--- config.mk ---
export PLATFORM = ihp-sg13g2
export DESIGN_NAME = store_buffer_flat
export DESIGN_NICKNAME = d
export VERILOG_FILES = /design/src/rtl/store_buffer_pkg.sv /design/src/rtl/store_buffer_if.sv /design/src/rtl/store_lane_align.sv /design/src/rtl/store_buffer.sv /design/src/flat_wrapper.sv
export SDC_FILE = /design/constraint.sdc
export NUM_CORES = 1
export LEC_CHECK = 0
export BUFFER_PORTS_ARGS = -buffer_cell sg13g2_buf_4
export CAP_MARGIN = 20
export CORE_AREA = 22 22 290 240
export CTS_CLUSTER_SIZE = 4
export DETAILED_ROUTE_END_ITERATION = 6
export DIE_AREA = 0 0 312 262
export PLACE_DENSITY = 0.82
export SYNTH_ARGS = -nofsm -noshare
export SYNTH_HDL_FRONTEND = slang
export SYNTH_HIERARCHICAL = 1
export SYNTH_SLANG_ARGS = --single-unit
--- constraint.sdc ---
create_clock -name clk -period 10.38 [get_ports clk]
set_input_delay 0.519 -clock clk [delete_from_list [all_inputs] [get_ports clk]]
set_output_delay 0.519 -clock clk [all_outputs]
set_load 0.03 [all_outputs]
--- src/rtl/store_buffer_pkg.sv ---
// Shared widths, store-size encodings, entry payload and drain FSM states.
package store_buffer_pkg;

  localparam int unsigned ADDR_SIZE = 32;
  localparam int unsigned WORD_LEN  = 32;
  localparam int unsigned BE_W      = WORD_LEN / 8;
  localparam int unsigned DEPTH_DEF = 4;

  // stSize encodings; 2'b11 is illegal
  localparam logic [1:0] SIZE_B = 2'b00;
  localparam logic [1:0] SIZE_H = 2'b01;
  localparam logic [1:0] SIZE_W = 2'b10;

  typedef enum logic {
    S_IDLE = 1'b0,
    S_REQ  = 1'b1
  } drain_state_e;

  // One buffered store: word address, lane-aligned data, byte enables
  typedef struct packed {
    logic [ADDR_SIZE-1:0] addr;
    logic [WORD_LEN-1:0]  data;
    logic [BE_W-1:0]      be;
  } sb_entry_t;

endpackage

--- src/rtl/store_buffer_if.sv ---
// CPU store port, memory write port and load-hazard probe of the store buffer.
interface store_buffer_if #(
  parameter int unsigned DEPTH = store_buffer_pkg::DEPTH_DEF
);
  import store_buffer_pkg::*;

  localparam int unsigned CW = $clog2(DEPTH) + 1;

  logic                 stValid;
  logic                 stReady;
  logic [ADDR_SIZE-1:0] stAddr;
  logic [WORD_LEN-1:0]  stData;
  logic [1:0]           stSize;
  logic                 memReq;
  logic [ADDR_SIZE-1:0] memAddr;
  logic [WORD_LEN-1:0]  memWData;
  logic [BE_W-1:0]      memByteEn;
  logic                 memAck;
  logic [ADDR_SIZE-1:0] ldAddr;
  logic                 ldHazard;
  logic                 misaligned;
  logic                 empty;
  logic [CW-1:0]        count;

  // Buffer side
  modport slave (
    input  stValid, stAddr, stData, stSize, memAck, ldAddr,
    output stReady, memReq, memAddr, memWData, memByteEn,
           ldHazard, misaligned, empty, count
  );

  // CPU / memory side
  modport master (
    output stValid, stAddr, stData, stSize, memAck, ldAddr,
    input  stReady, memReq, memAddr, memWData, memByteEn,
           ldHazard, misaligned, empty, count
  );

endinterface

--- src/rtl/store_lane_align.sv ---
// Lane alignment, byte-enable generation and misalignment check for one store.
module store_lane_align
  import store_buffer_pkg::*;
(
  input  logic [ADDR_SIZE-1:0] addr_i,
  input  logic [WORD_LEN-1:0]  data_i,
  input  logic [1:0]           size_i,
  output logic [ADDR_SIZE-1:0] word_addr_c,
  output logic [WORD_LEN-1:0]  wdata_c,
  output logic [BE_W-1:0]      byte_en_c,
  output logic                 misaligned_c
);

  // Replicate narrow data across lanes and pick the enabled bytes
  always_comb begin
    word_addr_c  = {addr_i[ADDR_SIZE-1:2], 2'b00};
    wdata_c      = data_i;
    byte_en_c    = '1;
    misaligned_c = 1'b0;
    case (size_i)
      SIZE_B: begin
        wdata_c   = {4{data_i[7:0]}};
        byte_en_c = BE_W'(1) << addr_i[1:0];
      end
      SIZE_H: begin
        wdata_c      = {2{data_i[15:0]}};
        byte_en_c    = addr_i[1] ? 4'b1100 : 4'b0011;
        misaligned_c = addr_i[0];
      end
      SIZE_W: begin
        misaligned_c = (addr_i[1:0] != 2'b00);
      end
      default: begin
        misaligned_c = 1'b1;
      end
    endcase
  end

endmodule

--- src/rtl/store_buffer.sv ---
// In-order store buffer: FIFO of aligned stores drained by a two-state write FSM.
module store_buffer
  import store_buffer_pkg::*;
#(
  parameter int unsigned DEPTH = DEPTH_DEF
) (
  input  logic           clk,
  input  logic           rst,
  store_buffer_if.slave  bus
);

  localparam int unsigned PW = $clog2(DEPTH);
  localparam int unsigned CW = PW + 1;

  drain_state_e         state_q, state_d;
  sb_entry_t            entry_q [DEPTH];
  sb_entry_t            entry_d [DEPTH];
  logic [DEPTH-1:0]     valid_q, valid_d;
  logic [PW-1:0]        head_q, head_d;
  logic [PW-1:0]        tail_q, tail_d;
  logic [CW-1:0]        count_q, count_d;
  logic                 mem_req_q, mem_req_d;
  logic [ADDR_SIZE-1:0] mem_addr_q, mem_addr_d;
  logic [WORD_LEN-1:0]  mem_wdata_q, mem_wdata_d;
  logic [BE_W-1:0]      mem_be_q, mem_be_d;
  logic                 misaligned_q, misaligned_d;

  logic [ADDR_SIZE-1:0] al_addr_c;
  logic [WORD_LEN-1:0]  al_data_c;
  logic [BE_W-1:0]      al_be_c;
  logic                 al_mis_c;
  logic                 st_ready_c;
  logic                 st_fire_c;
  logic                 enq_c;
  logic                 pop_c;
  logic                 load_c;
  logic                 hazard_c;

  store_lane_align u_align (
    .addr_i       (bus.stAddr),
    .data_i       (bus.stData),
    .size_i       (bus.stSize),
    .word_addr_c  (al_addr_c),
    .wdata_c      (al_data_c),
    .byte_en_c    (al_be_c),
    .misaligned_c (al_mis_c)
  );

  // Handshake decode; a full buffer never accepts, even when popping this edge
  always_comb begin
    st_ready_c = (count_q < CW'(DEPTH));
    st_fire_c  = bus.stValid && st_ready_c;
    enq_c      = st_fire_c && !al_mis_c;
    pop_c      = (state_q == S_REQ) && bus.memAck;
    load_c     = (state_q == S_IDLE) && (count_q != '0);
  end

  // Drain FSM state register
  always_ff @(posedge clk or posedge rst) begin
    if (rst) state_q <= S_IDLE;
    else     state_q <= state_d;
  end

  // Drain FSM next state: IDLE loads the head, REQ waits for the ack
  always_comb begin
    state_d = state_q;
    case (state_q)
      S_IDLE:  if (count_q != '0) state_d = S_REQ;
      S_REQ:   if (bus.memAck) state_d = S_IDLE;
      default: state_d = S_IDLE;
    endcase
  end

  // FIFO update and registered memory-port outputs
  always_comb begin
    entry_d      = entry_q;
    valid_d      = valid_q;
    head_d       = head_q;
    tail_d       = tail_q;
    count_d      = count_q;
    mem_addr_d   = mem_addr_q;
    mem_wdata_d  = mem_wdata_q;
    mem_be_d     = mem_be_q;
    mem_req_d    = (state_d == S_REQ);
    misaligned_d = st_fire_c && al_mis_c;

    if (load_c) begin
      mem_addr_d  = entry_q[head_q].addr;
      mem_wdata_d = entry_q[head_q].data;
      mem_be_d    = entry_q[head_q].be;
    end

    if (pop_c) begin
      valid_d[head_q] = 1'b0;
      head_d          = head_q + PW'(1);
    end

    if (enq_c) begin
      entry_d[tail_q] = '{addr: al_addr_c, data: al_data_c, be: al_be_c};
      valid_d[tail_q] = 1'b1;
      tail_d          = tail_q + PW'(1);
    end

    case ({enq_c, pop_c})
      2'b10:   count_d = count_q + CW'(1);
      2'b01:   count_d = count_q - CW'(1);
      default: count_d = count_q;
    endcase
  end

  // FIFO and output registers
  always_ff @(posedge clk or posedge rst) begin
    if (rst) begin
      for (int i = 0; i < int'(DEPTH); i++) entry_q[i] <= '0;
      valid_q      <= '0;
      head_q       <= '0;
      tail_q       <= '0;
      count_q      <= '0;
      mem_req_q    <= 1'b0;
      mem_addr_q   <= '0;
      mem_wdata_q  <= '0;
      mem_be_q     <= '0;
      misaligned_q <= 1'b0;
    end else begin
      entry_q      <= entry_d;
      valid_q      <= valid_d;
      head_q       <= head_d;
      tail_q       <= tail_d;
      count_q      <= count_d;
      mem_req_q    <= mem_req_d;
      mem_addr_q   <= mem_addr_d;
      mem_wdata_q  <= mem_wdata_d;
      mem_be_q     <= mem_be_d;
      misaligned_q <= misaligned_d;
    end
  end

  // Load hazard: any valid entry, including the one in flight, in the load's word
  always_comb begin
    hazard_c = 1'b0;
    for (int i = 0; i < int'(DEPTH); i++) begin
      if (valid_q[i] && (entry_q[i].addr[ADDR_SIZE-1:2] == bus.ldAddr[ADDR_SIZE-1:2]))
        hazard_c = 1'b1;
    end
  end

  assign bus.stReady    = st_ready_c;
  assign bus.memReq     = mem_req_q;
  assign bus.memAddr    = mem_addr_q;
  assign bus.memWData   = mem_wdata_q;
  assign bus.memByteEn  = mem_be_q;
  assign bus.ldHazard   = hazard_c;
  assign bus.misaligned = misaligned_q;
  assign bus.empty      = (count_q == '0);
  assign bus.count      = count_q;

endmodule

--- src/flat_wrapper.sv ---
// flat-port wrapper written by rule: the top's interface ports become plain ports
module store_buffer_flat import store_buffer_pkg::*;
#(
  parameter int unsigned DEPTH = DEPTH_DEF
)
  (clk, rst, bus_stValid, bus_stAddr, bus_stData, bus_stSize, bus_memAck, bus_ldAddr, bus_stReady, bus_memReq, bus_memAddr, bus_memWData, bus_memByteEn, bus_ldHazard, bus_misaligned, bus_empty, bus_count);
  store_buffer_if #(.DEPTH(DEPTH)) bus_i ();
  input  logic clk;
  input  logic rst;
  input wire logic [$bits(bus_i.stValid)-1:0] bus_stValid;
  input wire logic [$bits(bus_i.stAddr)-1:0] bus_stAddr;
  input wire logic [$bits(bus_i.stData)-1:0] bus_stData;
  input wire logic [$bits(bus_i.stSize)-1:0] bus_stSize;
  input wire logic [$bits(bus_i.memAck)-1:0] bus_memAck;
  input wire logic [$bits(bus_i.ldAddr)-1:0] bus_ldAddr;
  output wire logic [$bits(bus_i.stReady)-1:0] bus_stReady;
  output wire logic [$bits(bus_i.memReq)-1:0] bus_memReq;
  output wire logic [$bits(bus_i.memAddr)-1:0] bus_memAddr;
  output wire logic [$bits(bus_i.memWData)-1:0] bus_memWData;
  output wire logic [$bits(bus_i.memByteEn)-1:0] bus_memByteEn;
  output wire logic [$bits(bus_i.ldHazard)-1:0] bus_ldHazard;
  output wire logic [$bits(bus_i.misaligned)-1:0] bus_misaligned;
  output wire logic [$bits(bus_i.empty)-1:0] bus_empty;
  output wire logic [$bits(bus_i.count)-1:0] bus_count;
  assign bus_i.stValid = bus_stValid;
  assign bus_i.stAddr = bus_stAddr;
  assign bus_i.stData = bus_stData;
  assign bus_i.stSize = bus_stSize;
  assign bus_i.memAck = bus_memAck;
  assign bus_i.ldAddr = bus_ldAddr;
  assign bus_stReady = bus_i.stReady;
  assign bus_memReq = bus_i.memReq;
  assign bus_memAddr = bus_i.memAddr;
  assign bus_memWData = bus_i.memWData;
  assign bus_memByteEn = bus_i.memByteEn;
  assign bus_ldHazard = bus_i.ldHazard;
  assign bus_misaligned = bus_i.misaligned;
  assign bus_empty = bus_i.empty;
  assign bus_count = bus_i.count;
  store_buffer #(.DEPTH(DEPTH)) u_core (.clk(clk), .rst(rst), .bus(bus_i));
endmodule
## Word level (Yosys, flattened, before mapping)

Cells that the tools add are included.

- Input port bits: 102
- Flip-flop bits (word level): 353
- Logic and storage cells: 90
- Output and inout bits: 76

- Add/sub/neg operators: 4
- Bitwise operators: 6
- Equality and inequality tests: 8
- Muxes and demuxes: 24
- Order comparisons: 8
- Shift operators: 1
- Reductions and logical operators: 18

Operator list:

| operator | count |
|---|---|
| 272-bit bitwise mux | 1 |
| 68-bit 2-to-1 mux | 3 |
| 68-bit binary-select mux with 2-bit select | 1 |
| 68-bit demux with 2-bit select | 1 |
| 30-bit == test | 4 |
| 32-bit one-hot mux with 2 select lines | 1 |
| 1-bit logical AND | 12 |
| 4-bit 2-to-1 mux | 3 |
| 1-bit 2-to-1 mux | 8 |
| 4-bit one-hot mux with 2 select lines | 1 |
| 3-bit >= comparator, second input constant | 2 |
| 2-bit by 3-bit < comparator with 1-bit output, second input constant | 2 |
| 2-bit inverter with 3-bit output | 2 |
| 3-bit one-hot mux with 2 select lines | 1 |
| 2-bit by 1-bit adder with 2-bit output, second input constant | 2 |
| 4-bit AND | 1 |
| 1-bit demux with 2-bit select | 2 |
| 2-bit by 1-bit == test with 1-bit output, second input constant | 2 |
| 2-bit == test, second input constant | 2 |
| 2-bit by 1-bit >= comparator with 1-bit output, second input constant | 2 |
| 4-bit inverter | 1 |
| 4-bit OR | 1 |
| 2-bit nonzero test | 2 |
| 1-bit by 2-bit left shift with 4-bit output, first input constant | 1 |
| other kinds (11) | 11 |

## Longest topological paths before layout

Gate-level depths: netlist (run 1).

- Depth after elaboration: 9
- Depth in mapped cells: 11
- Depth with buffers taken out: 6

## By module

Netlist (run 1), hierarchy kept.

By module, submodules not included:

| module | seq. area each (µm²) | cells each | times used | area an instance (µm²) |
|---|---|---|---|---|
| store_buffer | 17,293.0 | 1,022 | 1 | 29,685.4 |
| store_lane_align | 0.0 | 87 | 1 | 1,025.1 |

## Worst setup path before layout (run 1)

OpenSTA, ideal clock, no wires.

- Kind: in2reg
- Start point: input port bus_stSize[0]
- End point: register u_core/entry_q[207] in the netlist's numbering
- Library setup time: 0.122 ns
- Cell stages on the path: 11
- Buffers on the path: 5
- Path slack: 8.690 ns
- Arrival: 1.568 ns
- Path through: buf_8 -> nor2_1 -> a22oi_1 -> nor2b_2 -> buf_8 -> nor2b_2 -> nor2b_2 -> buf_8 -> buf_16 -> buf_16 -> mux2_1

- Longest elaborated chain between the ends: 4
- Elaborated cells on any way between the ends: 8
- Classes of those cells: 2 x eq/ne; 3 x mux; 3 x reduce/logical

RTL lines:

| item | line | text |
|---|---|---|
| start, declared | flat_wrapper.sv:13 | `input wire logic [$bits(bus_i.stSize)-1:0] bus_stSize;` |
| 2-bit == test (tied with other cells) | store_lane_align.sv:20 | `case (size_i)` |
| 1-bit one-hot mux with 3 select lines (*) | store_lane_align.sv:20 |  |
| via u_core.al_mis_c | store_buffer.sv:31 | `logic al_mis_c;` |
| 1-bit zero test (*) | store_buffer.sv:53 | `enq_c = st_fire_c && !al_mis_c;` |
| 1-bit logical AND (*) | store_buffer.sv:53 |  |
| end signal, assigned | store_buffer.sv:125 | `entry_q <= entry_d;` |
| end, declared | store_buffer.sv:16 | `sb_entry_t entry_q [DEPTH];` |

The timed path passes the listed nets; every way through them passes the cells marked *.
A chain may end at the register's enable or synchronous reset.

==> results of run 1 <==
-- where the power goes --
part | internal (mW) | switching, mW
sequential | 2.75 | 0.302
combinational | 0.956 | 0.641
clock | 1.57 | 0.560
-- registers in the layout (all words and copies together), names as in the netlist --
signal / cells
u_core/bus.memWData: 32
u_core/tail_q: 2
u_core/bus.memAddr: 32
u_core/entry_q: 272
u_core/head_q: 2
u_core/bus.memByteEn: 4
u_core/bus.memReq: 1
u_core/bus.count: 3
u_core/valid_q: 4
u_core/bus.misaligned: 1
-- cell usage after synthesis, types with 2 or more instances --
library cell,n,area share [%]
nor2_2,2,0.071
nand2b_1,4,0.12
nand3_1,2,0.059
inv_1,5,0.089
nor4_1,17,0.60
buf_8,21,1.6
nand2_1,3,0.071
xnor2_1,82,3.9
mux2_1,363,21
nor2_1,2,0.047
nand4_1,25,0.89
a21oi_1,2,0.059
dfrbpq_1,353,56
a21o_1,3,0.12
nor2b_2,4,0.17
mux2_2,9,0.58
buf_2,21,0.62
nor3_1,3,0.089
xor2_1,46,2.2
buf_4,9,0.43
mux4_1,68,8.4
buf_1,47,1.1
buf_16,4,0.59
o21ai_1,5,0.15
and2_1,5,0.15
-- path summary, 6_finish.rpt --
check	from	endpoint	cells after the start
setup / recovery	rst	u_core/entry_q[76]	10
hold / removal	u_core/valid_q[2]	u_core/valid_q[2]	2
setup reg to reg	u_core/bus.count[2]	u_core/entry_q[270]	9
hold reg to reg	u_core/valid_q[2]	u_core/valid_q[2]	2
max in group clk	bus_stSize[0]	u_core/entry_q[270]	11
min in group asynchronous	rst	u_core/bus.memAddr[5]	2
-- per-stage QoR --
| step | cell area (um^2) | instances | total power [mW] | setup WS [ps] | utilization [%] |
|---|---|---|---|---|---|
| 5_1_grt | 37990 | 1430 | 6.989 | 7729 | 65.84 |
| 2_1_floorplan | 30720 | 1110 | 4.195 | 3709 | - |
| 3_3_place_gp | 32880 | 1315 | 4.605 | 7505 | 56.97 |
| 4_1_cts | 37990 | 1430 | 6.796 | 7875 | 65.84 |
| 3_5_place_dp | 32880 | 1315 | 4.644 | 7438 | 56.97 |
| 6_report | 37990 | 1430 | 6.772 | 7881 | 65.84 |
-- worst min-delay path: cells and delay by family, from the launching register on --
kind	cells	cell delay, ps
DFF	1	180
and+or+nand+nor	2	90
-- per-layer routing --
layer	GRT usage, %	routed length (um)
Metal4	0.1206	945
Metal2	22.53	30980
Metal5	0	7
Metal3	16.79	29090
-- layout make-up --
type | count | area (um^2)
clock buffers | 113 | 5104
multi-input cells | 648 | 12040
repair buffers | 307 | 3498
flip-flops and latches | 353 | 17290
fillers | 2383 | 19720
tie cells | 2 | 14.52
inverters | 5 | 27.22
clock inverters | 2 | 12.70
-- cells by family (layout without fill, tap and decap cells) --
logic type	count (synthesis)	count (layout)	share of synthesized area, %
XOR/XNOR	128	128	6.050
multiplexers	440	440	30.47
buffers and inverters	107	427	4.449
AND/OR/NAND/NOR	69	69	2.334
other	1	2	0.02363
flip-flops	353	353	56.31
AO/OA/AOI/OAI	11	11	0.3662
==> impl_metrics.tcl, run 1 <==
set metrics [dict create \
    setup_viol 0 \
    synthToLayoutAreaGrowth_pct 23.71 \
    synth.avg_cell_area_um2 27.69 \
    path_max_fanout 8 \
    first_global_vias 11253 \
    final_common_cell "mux2_1" \
    n_tap_cell 0 \
    pin_count 178 \
    crit_top_cell "buf_1" \
    numClockSinks 353 \
    timing.critical_path.slowest_cell_delay_ps 260 \
    timing.critical_path.to_type "async pin" \
    first_pass_grt_wire_length_um 90740 \
    coreArea_mm2 0.05771 \
    clk_pin_slew_worst_paths_ps 20 \
    post_drt_wl_per_cell_um 42.68 \
    finalMaxSlewViolations 0 \
    pins_over_their_fanout_limit 1 \
    n_antenna_cell 0 \
    p_per_area_mw_per_mm2 178.2 \
    initial_core_util_pct 53.22 \
    hold_path_class "reg2reg" \
    cts_root_buffer "buf_8" \
    max-clock-path-buffers 3 \
    worst_pin_slew_ps 442.3 \
    numPortBuffers 175 \
    clock_latency_ps 410 \
    die-width_um 312 \
    floorplan_die_area_mm2 0.08174 \
    placement_rows 57 \
    setup_tns_ps 0 \
    commonest_register_cell_after_synthesis "dfrbpq_1" \
    critical-path-top-delay-family "buffers and inverters" \
    antenna_found_initial 0 \
    dr_total_vias 9900 \
    ys_seq_elements 353 \
    type_of_element_launching_the_critical_path "primary input" \
    drt_first_pass_iters 4 \
    maxCapViolCount 0 \
    cts_htree_levels 4 \
    synth-seq-area-share_pct 56.31 \
    fin_hold_ws_ps 305.8 \
    layout-drive-gt1-share_pct 21.33 \
    slew_headroom_pct 82.36 \
    tritoncts "done" \
    worstSetupPathType "in2async" \
    post_synth_num_cell_types 29 \
    ys.warnings.count 5 \
    cts-buffers-inserted 106 \
    cts_setup_buffers 0 \
    buffers_and_inverters_on_the_worst_path 10 \
    worst-r2r-setup-slack_ps 8080 \
    grt.overflow.total 0 \
    drtAntennaViolNets 0 \
    routed_wirelength_um 61030 \
    worst_ep_required_time_ps 10600 \
    maximum_number_of_pins_on_one_net_before_global_route_repair 17 \
    post-route-drc-count 0 \
    vertical_die_dimension_um 262 \
    post_drt_via_cell_ratio 6.923 \
    rsz0062_at_grt "false" \
    run_status "complete, but fails checks" \
    fin_nets 1525 \
    final.period_utilization_pct 24.08 \
    resize_count_post_cts 0 \
    power.static_leakage_nw 1619 \
    failed_checks "fanout limit" \
    synth_cell_area_mm2 0.03071 \
    cp_cell_sequence "buf_4 > inv_1 > buf_1 > buf_1 > buf_1 > buf_1 > buf_1 > buf_1 > buf_1 > buf_1" \
    postSynthCellCount 1109 \
    groute.usage.overall_pct 9.720 \
    worst-endpoint-arrival_ps 2720 \
    worst_ir_drop_vdd_mv 1.829 \
    detailedRoute.firstIterationViolations 411 \
    gp_congestion 0.5293 \
    worst_clock_skew_ps 5.322 \
    total_of_hold_buffers_inserted_after_clock_tree_synthesis 0 \
    critical-path-slowest-cell "buf_1" \
    final_hold_violating_endpoints 0 \
    max_freq_mhz 400.1 \
    layout.cells.most_common_list "mux2_1, dfrbpq_1, buf_4" \
    final.min_clock_period_ps 2499 \
    detailed_place_hpwl_um 45790 \
]
Note: power is estimated with default switching activity, not from simulation.
==> run 2: changes to the inputs <==
--- a/config.mk
+++ b/config.mk
@@ -7,11 +7,11 @@
 export LEC_CHECK = 0
 export BUFFER_PORTS_ARGS = -buffer_cell sg13g2_buf_4
 export CAP_MARGIN = 20
-export CORE_AREA = 22 22 290 240
+export CORE_AREA = 22 22 293 242
 export CTS_CLUSTER_SIZE = 4
 export DETAILED_ROUTE_END_ITERATION = 6
-export DIE_AREA = 0 0 312 262
-export PLACE_DENSITY = 0.82
+export DIE_AREA = 0 0 315 264
+export PLACE_DENSITY = 0.83
 export SYNTH_ARGS = -nofsm -noshare
 export SYNTH_HDL_FRONTEND = slang
 export SYNTH_HIERARCHICAL = 1
==> constraint.sdc (replaced) <==
create_clock -name clk -period 2.2 [get_ports clk]
set_input_delay 0.11 -clock clk [delete_from_list [all_inputs] [get_ports clk]]
set_output_delay 0.11 -clock clk [all_outputs]
set_load 0.03 [all_outputs]
==> run 2 against run 1 <==
The flow still finishes with violations (fanout limit); critical path depth shrank 4; register-to-register slack lost 7500 ps; count of clock-buffer cells in the layout is the same; critical path type is now reg2out; critical endpoint is now bus_ldHazard; largest cell class unchanged.
==> impl_metrics.tcl, run 2 (synthesis results as in run 1) <==
set metrics [dict create \
    run_status "complete, but fails checks" \
    failed_checks "fanout limit" \
    placement_rows 58 \
    setup_tns_ps 0 \
    slew_headroom_pct 71.79 \
    coreArea_mm2 0.05935 \
    first_pass_grt_wire_length_um 94900 \
    floorplan_die_area_mm2 0.08316 \
    finish.cell_count_without_fillers 1495 \
    max-clock-path-buffers 3 \
    final.period_utilization_pct 82.14 \
    synthToLayoutAreaGrowth_pct 26.99 \
    final.min_clock_period_ps 1807 \
    cts-buffers-inserted 106 \
    numClockSinks 353 \
    numPortBuffers 175 \
    gp_congestion 0.5136 \
    post-route-drc-count 0 \
    groute.usage.overall_pct 10.05 \
    vertical_die_dimension_um 264 \
    worst-endpoint-arrival_ps 1700 \
    layout.cells.most_common_list "mux2_1, dfrbpq_1, buf_4" \
    power_frac_comb_pct 24.0 \
    largest_reg_flops 272 \
    dr_total_vias 10376 \
    max_freq_mhz 553.4 \
    power.static_leakage_nw 1700 \
    clk_pin_slew_worst_paths_ps 20 \
    initial_core_util_pct 51.74 \
    switching_share_pct 22.45 \
    hold_path_class "in2async" \
    drt_first_pass_iters 5 \
    post-route-worst-setup-slack_ps 392.8 \
    p_switching_mw 7.230 \
    clock_latency_ps 410 \
    worstSetupPathType "reg2out" \
    setup_viol 0 \
    maximum_number_of_pins_on_one_net_before_global_route_repair 17 \
    fin_nets 1590 \
    finalMaxSlewViolations 0 \
    post_drt_wl_per_cell_um 42.77 \
    power_frac_clock_pct 31.2 \
    cts_setup_buffers 0 \
    n_tap_cell 0 \
    antenna_found_initial 0 \
    p_per_area_mw_per_mm2 825.9 \
    first_global_vias 11548 \
    n_antenna_cell 0 \
    die-width_um 315 \
    placed_cells_incl_taps 1340 \
    routed_wirelength_um 63940 \
    post_drt_via_cell_ratio 6.940 \
    worst_ir_drop_vdd_mv 12.17 \
    drtAntennaViolNets 0 \
    worst_ep_required_time_ps 2090 \
    type_of_element_launching_the_critical_path "register" \
    internal_power_mw 24.98 \
    cts_htree_levels 4 \
    final_hold_violating_endpoints 0 \
    power_frac_seq_pct 44.8 \
    pin_count 178 \
    post-place-ws_ps 491.7 \
    worst_pin_slew_ps 707.5 \
    final_common_cell "mux2_1" \
    max_flop_register "u_core/entry_q" \
    cts_root_buffer "buf_8" \
    grt.overflow.total 0 \
    detailedRoute.firstIterationViolations 500 \
    detailed_place_hpwl_um 46820 \
    pins_over_their_fanout_limit 1 \
    maxCapViolCount 0 \
    rsz0062_at_grt "false" \
    layout-drive-gt1-share_pct 22.54 \
    tritoncts "done" \
    sum_of_internal_switching_and_leakage_power_mw 32.21 \
    worst_clock_skew_ps 8.816 \
    path_max_fanout 3 \
    timing.critical_path.to_type "primary output" \
]
[run 2: changes by cell type in the layout (fill, tap and decap cells not counted)]
cell	previous run	this run
buf_2	0	21
buf_8	1	7
inv_1	6	5
dlygate4sd3_1	0	40
inv_4	0	1
buf_4	175	179
buf_1	132	126
[run 2: power by group through the flow]
stage	Sequential, mW	Clock (mW)	Combinational (mW)
floorplan	14.5	0	5.14
global placement	14.3	0	7.51
detailed placement	14.4	0	7.60
CTS	14.4	10.1	7.76
global route	14.7	10.3	8.22
finish	14.4	10.0	7.73
[run 2: final cells by class]
type,instances,area (um^2)
clock buffer,113,5104
tie,2,14.52
inverter,5,32.66
timing repair buffer,372,4498
clock inverter,2,12.70
sequential,353,17290
multi-input combinational,648,12040
fill,2390,20350
[run 2: what timing repair did]
| action | 4_1_cts | 5_1_grt |
|---|---|---|
| hold buffers | 40 | 0 |
| endpoints found under the setup margin | 0 | 0 |
| resized for setup | 0 | 0 |
| hold endpoints to repair | 154 | 0 |
[run 2: per-stage QoR]
step	hold WS, ps	instance area (um^2)	utilization [%]
final	59.77	39000	65.71
after global routing	32.60	39000	65.71
after CTS	27.82	39000	65.71
after detailed placement	309.2	33230	55.99
after global placement	306.5	33230	55.99
after floorplan	264.9	30720	-
[run 2: worst paths after layout]
kind                                startpoint               endpoint  slack, ps  cells after the start
max reg2reg                u_core/bus.count[2]    u_core/entry_q[113]        550                      6
min                                        rst    u_core/entry_q[235]         60                      3
min in group clk                 bus_stAddr[0]  u_core/bus.misaligned         70                      4
min reg2reg                  u_core/valid_q[3]      u_core/valid_q[3]        310                      2
max                         u_core/entry_q[47]           bus_ldHazard        390                      6
max in group asynchronous                  rst     u_core/entry_q[15]       1440                      6
[run 2: worst max-delay path, stage by stage (launching register included)]
cell      delay [ps]
dfrbpq_1         210
xnor2_1          190
nand4_1          200
nor4_1           280
nand4_1          170
nand4_1          100
buf_4            130
[run 2: per-layer routing]
layer / GRT usage (%) / vias to the layer above / wire length (um)
Metal1: - / 5160 / -
Metal2: 23.95 / 5007 / 33000
Metal3: 16.80 / 204 / 29560
Metal4: 0.1553 / 5 / 1349
Metal5: 0 / - / 36
==> run 3: changes to the inputs <==
--- a/config.mk
+++ b/config.mk
@@ -7,11 +7,11 @@
 export LEC_CHECK = 0
 export BUFFER_PORTS_ARGS = -buffer_cell sg13g2_buf_4
 export CAP_MARGIN = 20
-export CORE_AREA = 22 22 293 242
+export CORE_AREA = 22 22 290 240
 export CTS_CLUSTER_SIZE = 4
 export DETAILED_ROUTE_END_ITERATION = 6
-export DIE_AREA = 0 0 315 264
-export PLACE_DENSITY = 0.83
+export DIE_AREA = 0 0 312 262
+export PLACE_DENSITY = 0.82
 export SYNTH_ARGS = -nofsm -noshare
 export SYNTH_HDL_FRONTEND = slang
 export SYNTH_HIERARCHICAL = 1
==> constraint.sdc (replaced) <==
create_clock -name clk -period 1.85 [get_ports clk]
set_input_delay 0.0925 -clock clk [delete_from_list [all_inputs] [get_ports clk]]
set_output_delay 0.0925 -clock clk [all_outputs]
set_load 0.03 [all_outputs]
==> run 3 against run 2 <==
The run still ends with fanout limit unresolved; largest power group unchanged; flip-flop and latch count unchanged; setup slack worse by 350 ps; register-to-register slack worse by 260 ps; global-route usage up 0.15 points; count of clock-buffer cells in the layout unchanged; critical path depth unchanged.
==> impl_metrics.tcl, run 3 (synthesis results as in run 1) <==
set metrics [dict create \
    cts_htree_levels 4 \
    p_per_area_mw_per_mm2 979.3 \
    drt_first_pass_iters 4 \
    crit_end "bus_ldHazard" \
    clock_latency_ps 410 \
    coreArea_mm2 0.05771 \
    final_hold_violating_endpoints 0 \
    critical-path-slowest-cell "nand4_1" \
    timing.critical_path.to_type "primary output" \
    numClockSinks 353 \
    max-clock-path-buffers 3 \
    worstSetupPathType "reg2out" \
    initial_core_util_pct 53.22 \
    dr_total_vias 10272 \
    post-route-worst-setup-slack_ps 42.42 \
    setup.worst_path.start "u_core/entry_q[109]" \
    maxCapViolCount 0 \
    drtAntennaViolNets 0 \
    seqCellArea_mm2 0.01729 \
    maximum_number_of_pins_on_one_net_before_global_route_repair 17 \
    p_switching_mw 8.619 \
    groute.usage.overall_pct 10.20 \
    die-width_um 312 \
    internal_power_mw 29.72 \
    n_antenna_cell 0 \
    worst_ir_drop_vdd_mv 14.40 \
    run_status "complete, but fails checks" \
    critical-path-top-delay-family "simple AND/OR/NAND/NOR gates" \
    post_drt_wl_per_cell_um 42.57 \
    final.min_clock_period_ps 1808 \
    routed_wirelength_um 63940 \
    worst_ep_required_time_ps 1760 \
    sum_of_internal_switching_and_leakage_power_mw 38.34 \
    max_freq_mhz 553.2 \
    gp_congestion 0.5189 \
    setup_tns_ps 0 \
    buffers_and_inverters_on_the_worst_path 1 \
    placement_rows 57 \
    first_pass_grt_wire_length_um 94590 \
    cp_cell_sequence "xnor2_1 > nand4_1 > nor4_2 > nand4_1 > nand4_1 > buf_4" \
    slew_headroom_pct 84.92 \
    timing.critical_path.slowest_cell_delay_ps 340 \
    power.static_leakage_nw 1586 \
    multi_input_area_mm2 0.01208 \
    worst_clock_skew_ps 7.186 \
    power_frac_clock_pct 31.2 \
    post-place-ws_ps 108.0 \
    path_max_fanout 3 \
    finish.cell_count_without_fillers 1502 \
    setup_viol 0 \
    postPlaceCellArea_mm2 0.03331 \
    first_global_vias 11560 \
    fin_nets 1597 \
    worst-r2r-cell-count 7 \
    r2r_end "u_core/entry_q[125]" \
    detailed_place_hpwl_um 46830 \
    switching_share_pct 22.48 \
    layout.cells.most_common_list "mux2_1, dfrbpq_1, buf_4" \
    power_frac_comb_pct 24.1 \
    worst-r2r-setup-slack_ps 290 \
    cts-buffers-inserted 106 \
    worst_pin_slew_ps 378.2 \
    detailedRoute.firstIterationViolations 508 \
    r2r-start "u_core/bus.count[2]" \
    max_flop_register "u_core/entry_q" \
    largest_reg_flops 272 \
    hold_path_class "in2reg" \
    final_core_utilization_pct 67.84 \
    final.period_utilization_pct 97.71 \
    cp.depth 6 \
    pin_count 178 \
    crit_top_cell "nand4_1" \
    clk_pin_slew_worst_paths_ps 20 \
    nFillCells 2268 \
    cts_root_buffer "buf_8" \
    vertical_die_dimension_um 262 \
    fin_hold_ws_ps 51.13 \
    finalMaxSlewViolations 0 \
    grt.overflow.total 0 \
    type_of_element_launching_the_critical_path "register" \
    placed_cells_incl_taps 1344 \
    antenna_found_initial 0 \
    worst-endpoint-arrival_ps 1720 \
    pins_over_their_fanout_limit 1 \
    synthToLayoutAreaGrowth_pct 27.48 \
    floorplan_die_area_mm2 0.08174 \
    tritoncts "done" \
    post_drt_via_cell_ratio 6.839 \
    failed_checks "fanout limit" \
    n_tap_cell 0 \
    finish.instance_area_mm2 0.03915 \
    layout-drive-gt1-share_pct 23.30 \
    numPortBuffers 175 \
    power_frac_seq_pct 44.8 \
    post-route-drc-count 0 \
    final_common_cell "mux2_1" \
]
-- run 3: worst min-delay path by stage --
stage              startpoint                  end  slack, ps  depth (start not counted)
6_report       bus_stData[25]  u_core/entry_q[165]         50                          3
5_1_grt         bus_stAddr[1]  u_core/entry_q[138]         20                          3
4_1_cts         bus_stAddr[1]  u_core/entry_q[138]         20                          3
3_5_place_dp    bus_stAddr[3]  u_core/entry_q[107]        300                          2
3_3_place_gp    bus_stAddr[9]  u_core/entry_q[181]        300                          2
2_1_floorplan      bus_memAck     u_core/head_q[1]        250                          2
-- run 3: power groups by stage --
stage / registers (mW) / clock network, mW / logic (mW)
finish: 17.2 / 11.9 / 9.23
detailed placement: 17.2 / 0 / 9.06
CTS: 17.2 / 12.0 / 9.23
global placement: 17.0 / 0 / 8.93
global route: 17.5 / 12.3 / 9.79
floorplan: 17.2 / 0 / 6.11
-- run 3: repair_timing --
item / 4_1_cts / 5_1_grt
endpoints found under the hold margin: 154 / 0
setup endpoints to repair: 0 / 1
hold buffers: 41 / 0
setup buffers: 0 / 2
gates resized for setup: 0 / 4
-- run 3: area by class of cell --
type	count	area share (%)
repair buffers	379	11.79
inverters	5	0.08342
multi-input cells	648	30.85
clock inverters	2	0.03244
tie cells	2	0.03708
clock buffers	113	13.04
flip-flops and latches	353	44.18
-- run 3: worst min-delay path: stages --
cell	delay [ps]
buf_4	70
mux2_1	130
mux2_1	100
-- run 3: metal layers --
layer | up-vias | global-route usage, % | routed length (um)
Metal1 | 5163 | - | -
Metal2 | 4945 | 24.60 | 33450
Metal3 | 164 | 16.91 | 29470
Metal4 | 0 | 0.05245 | 1028
Metal5 | - | 0 | 0
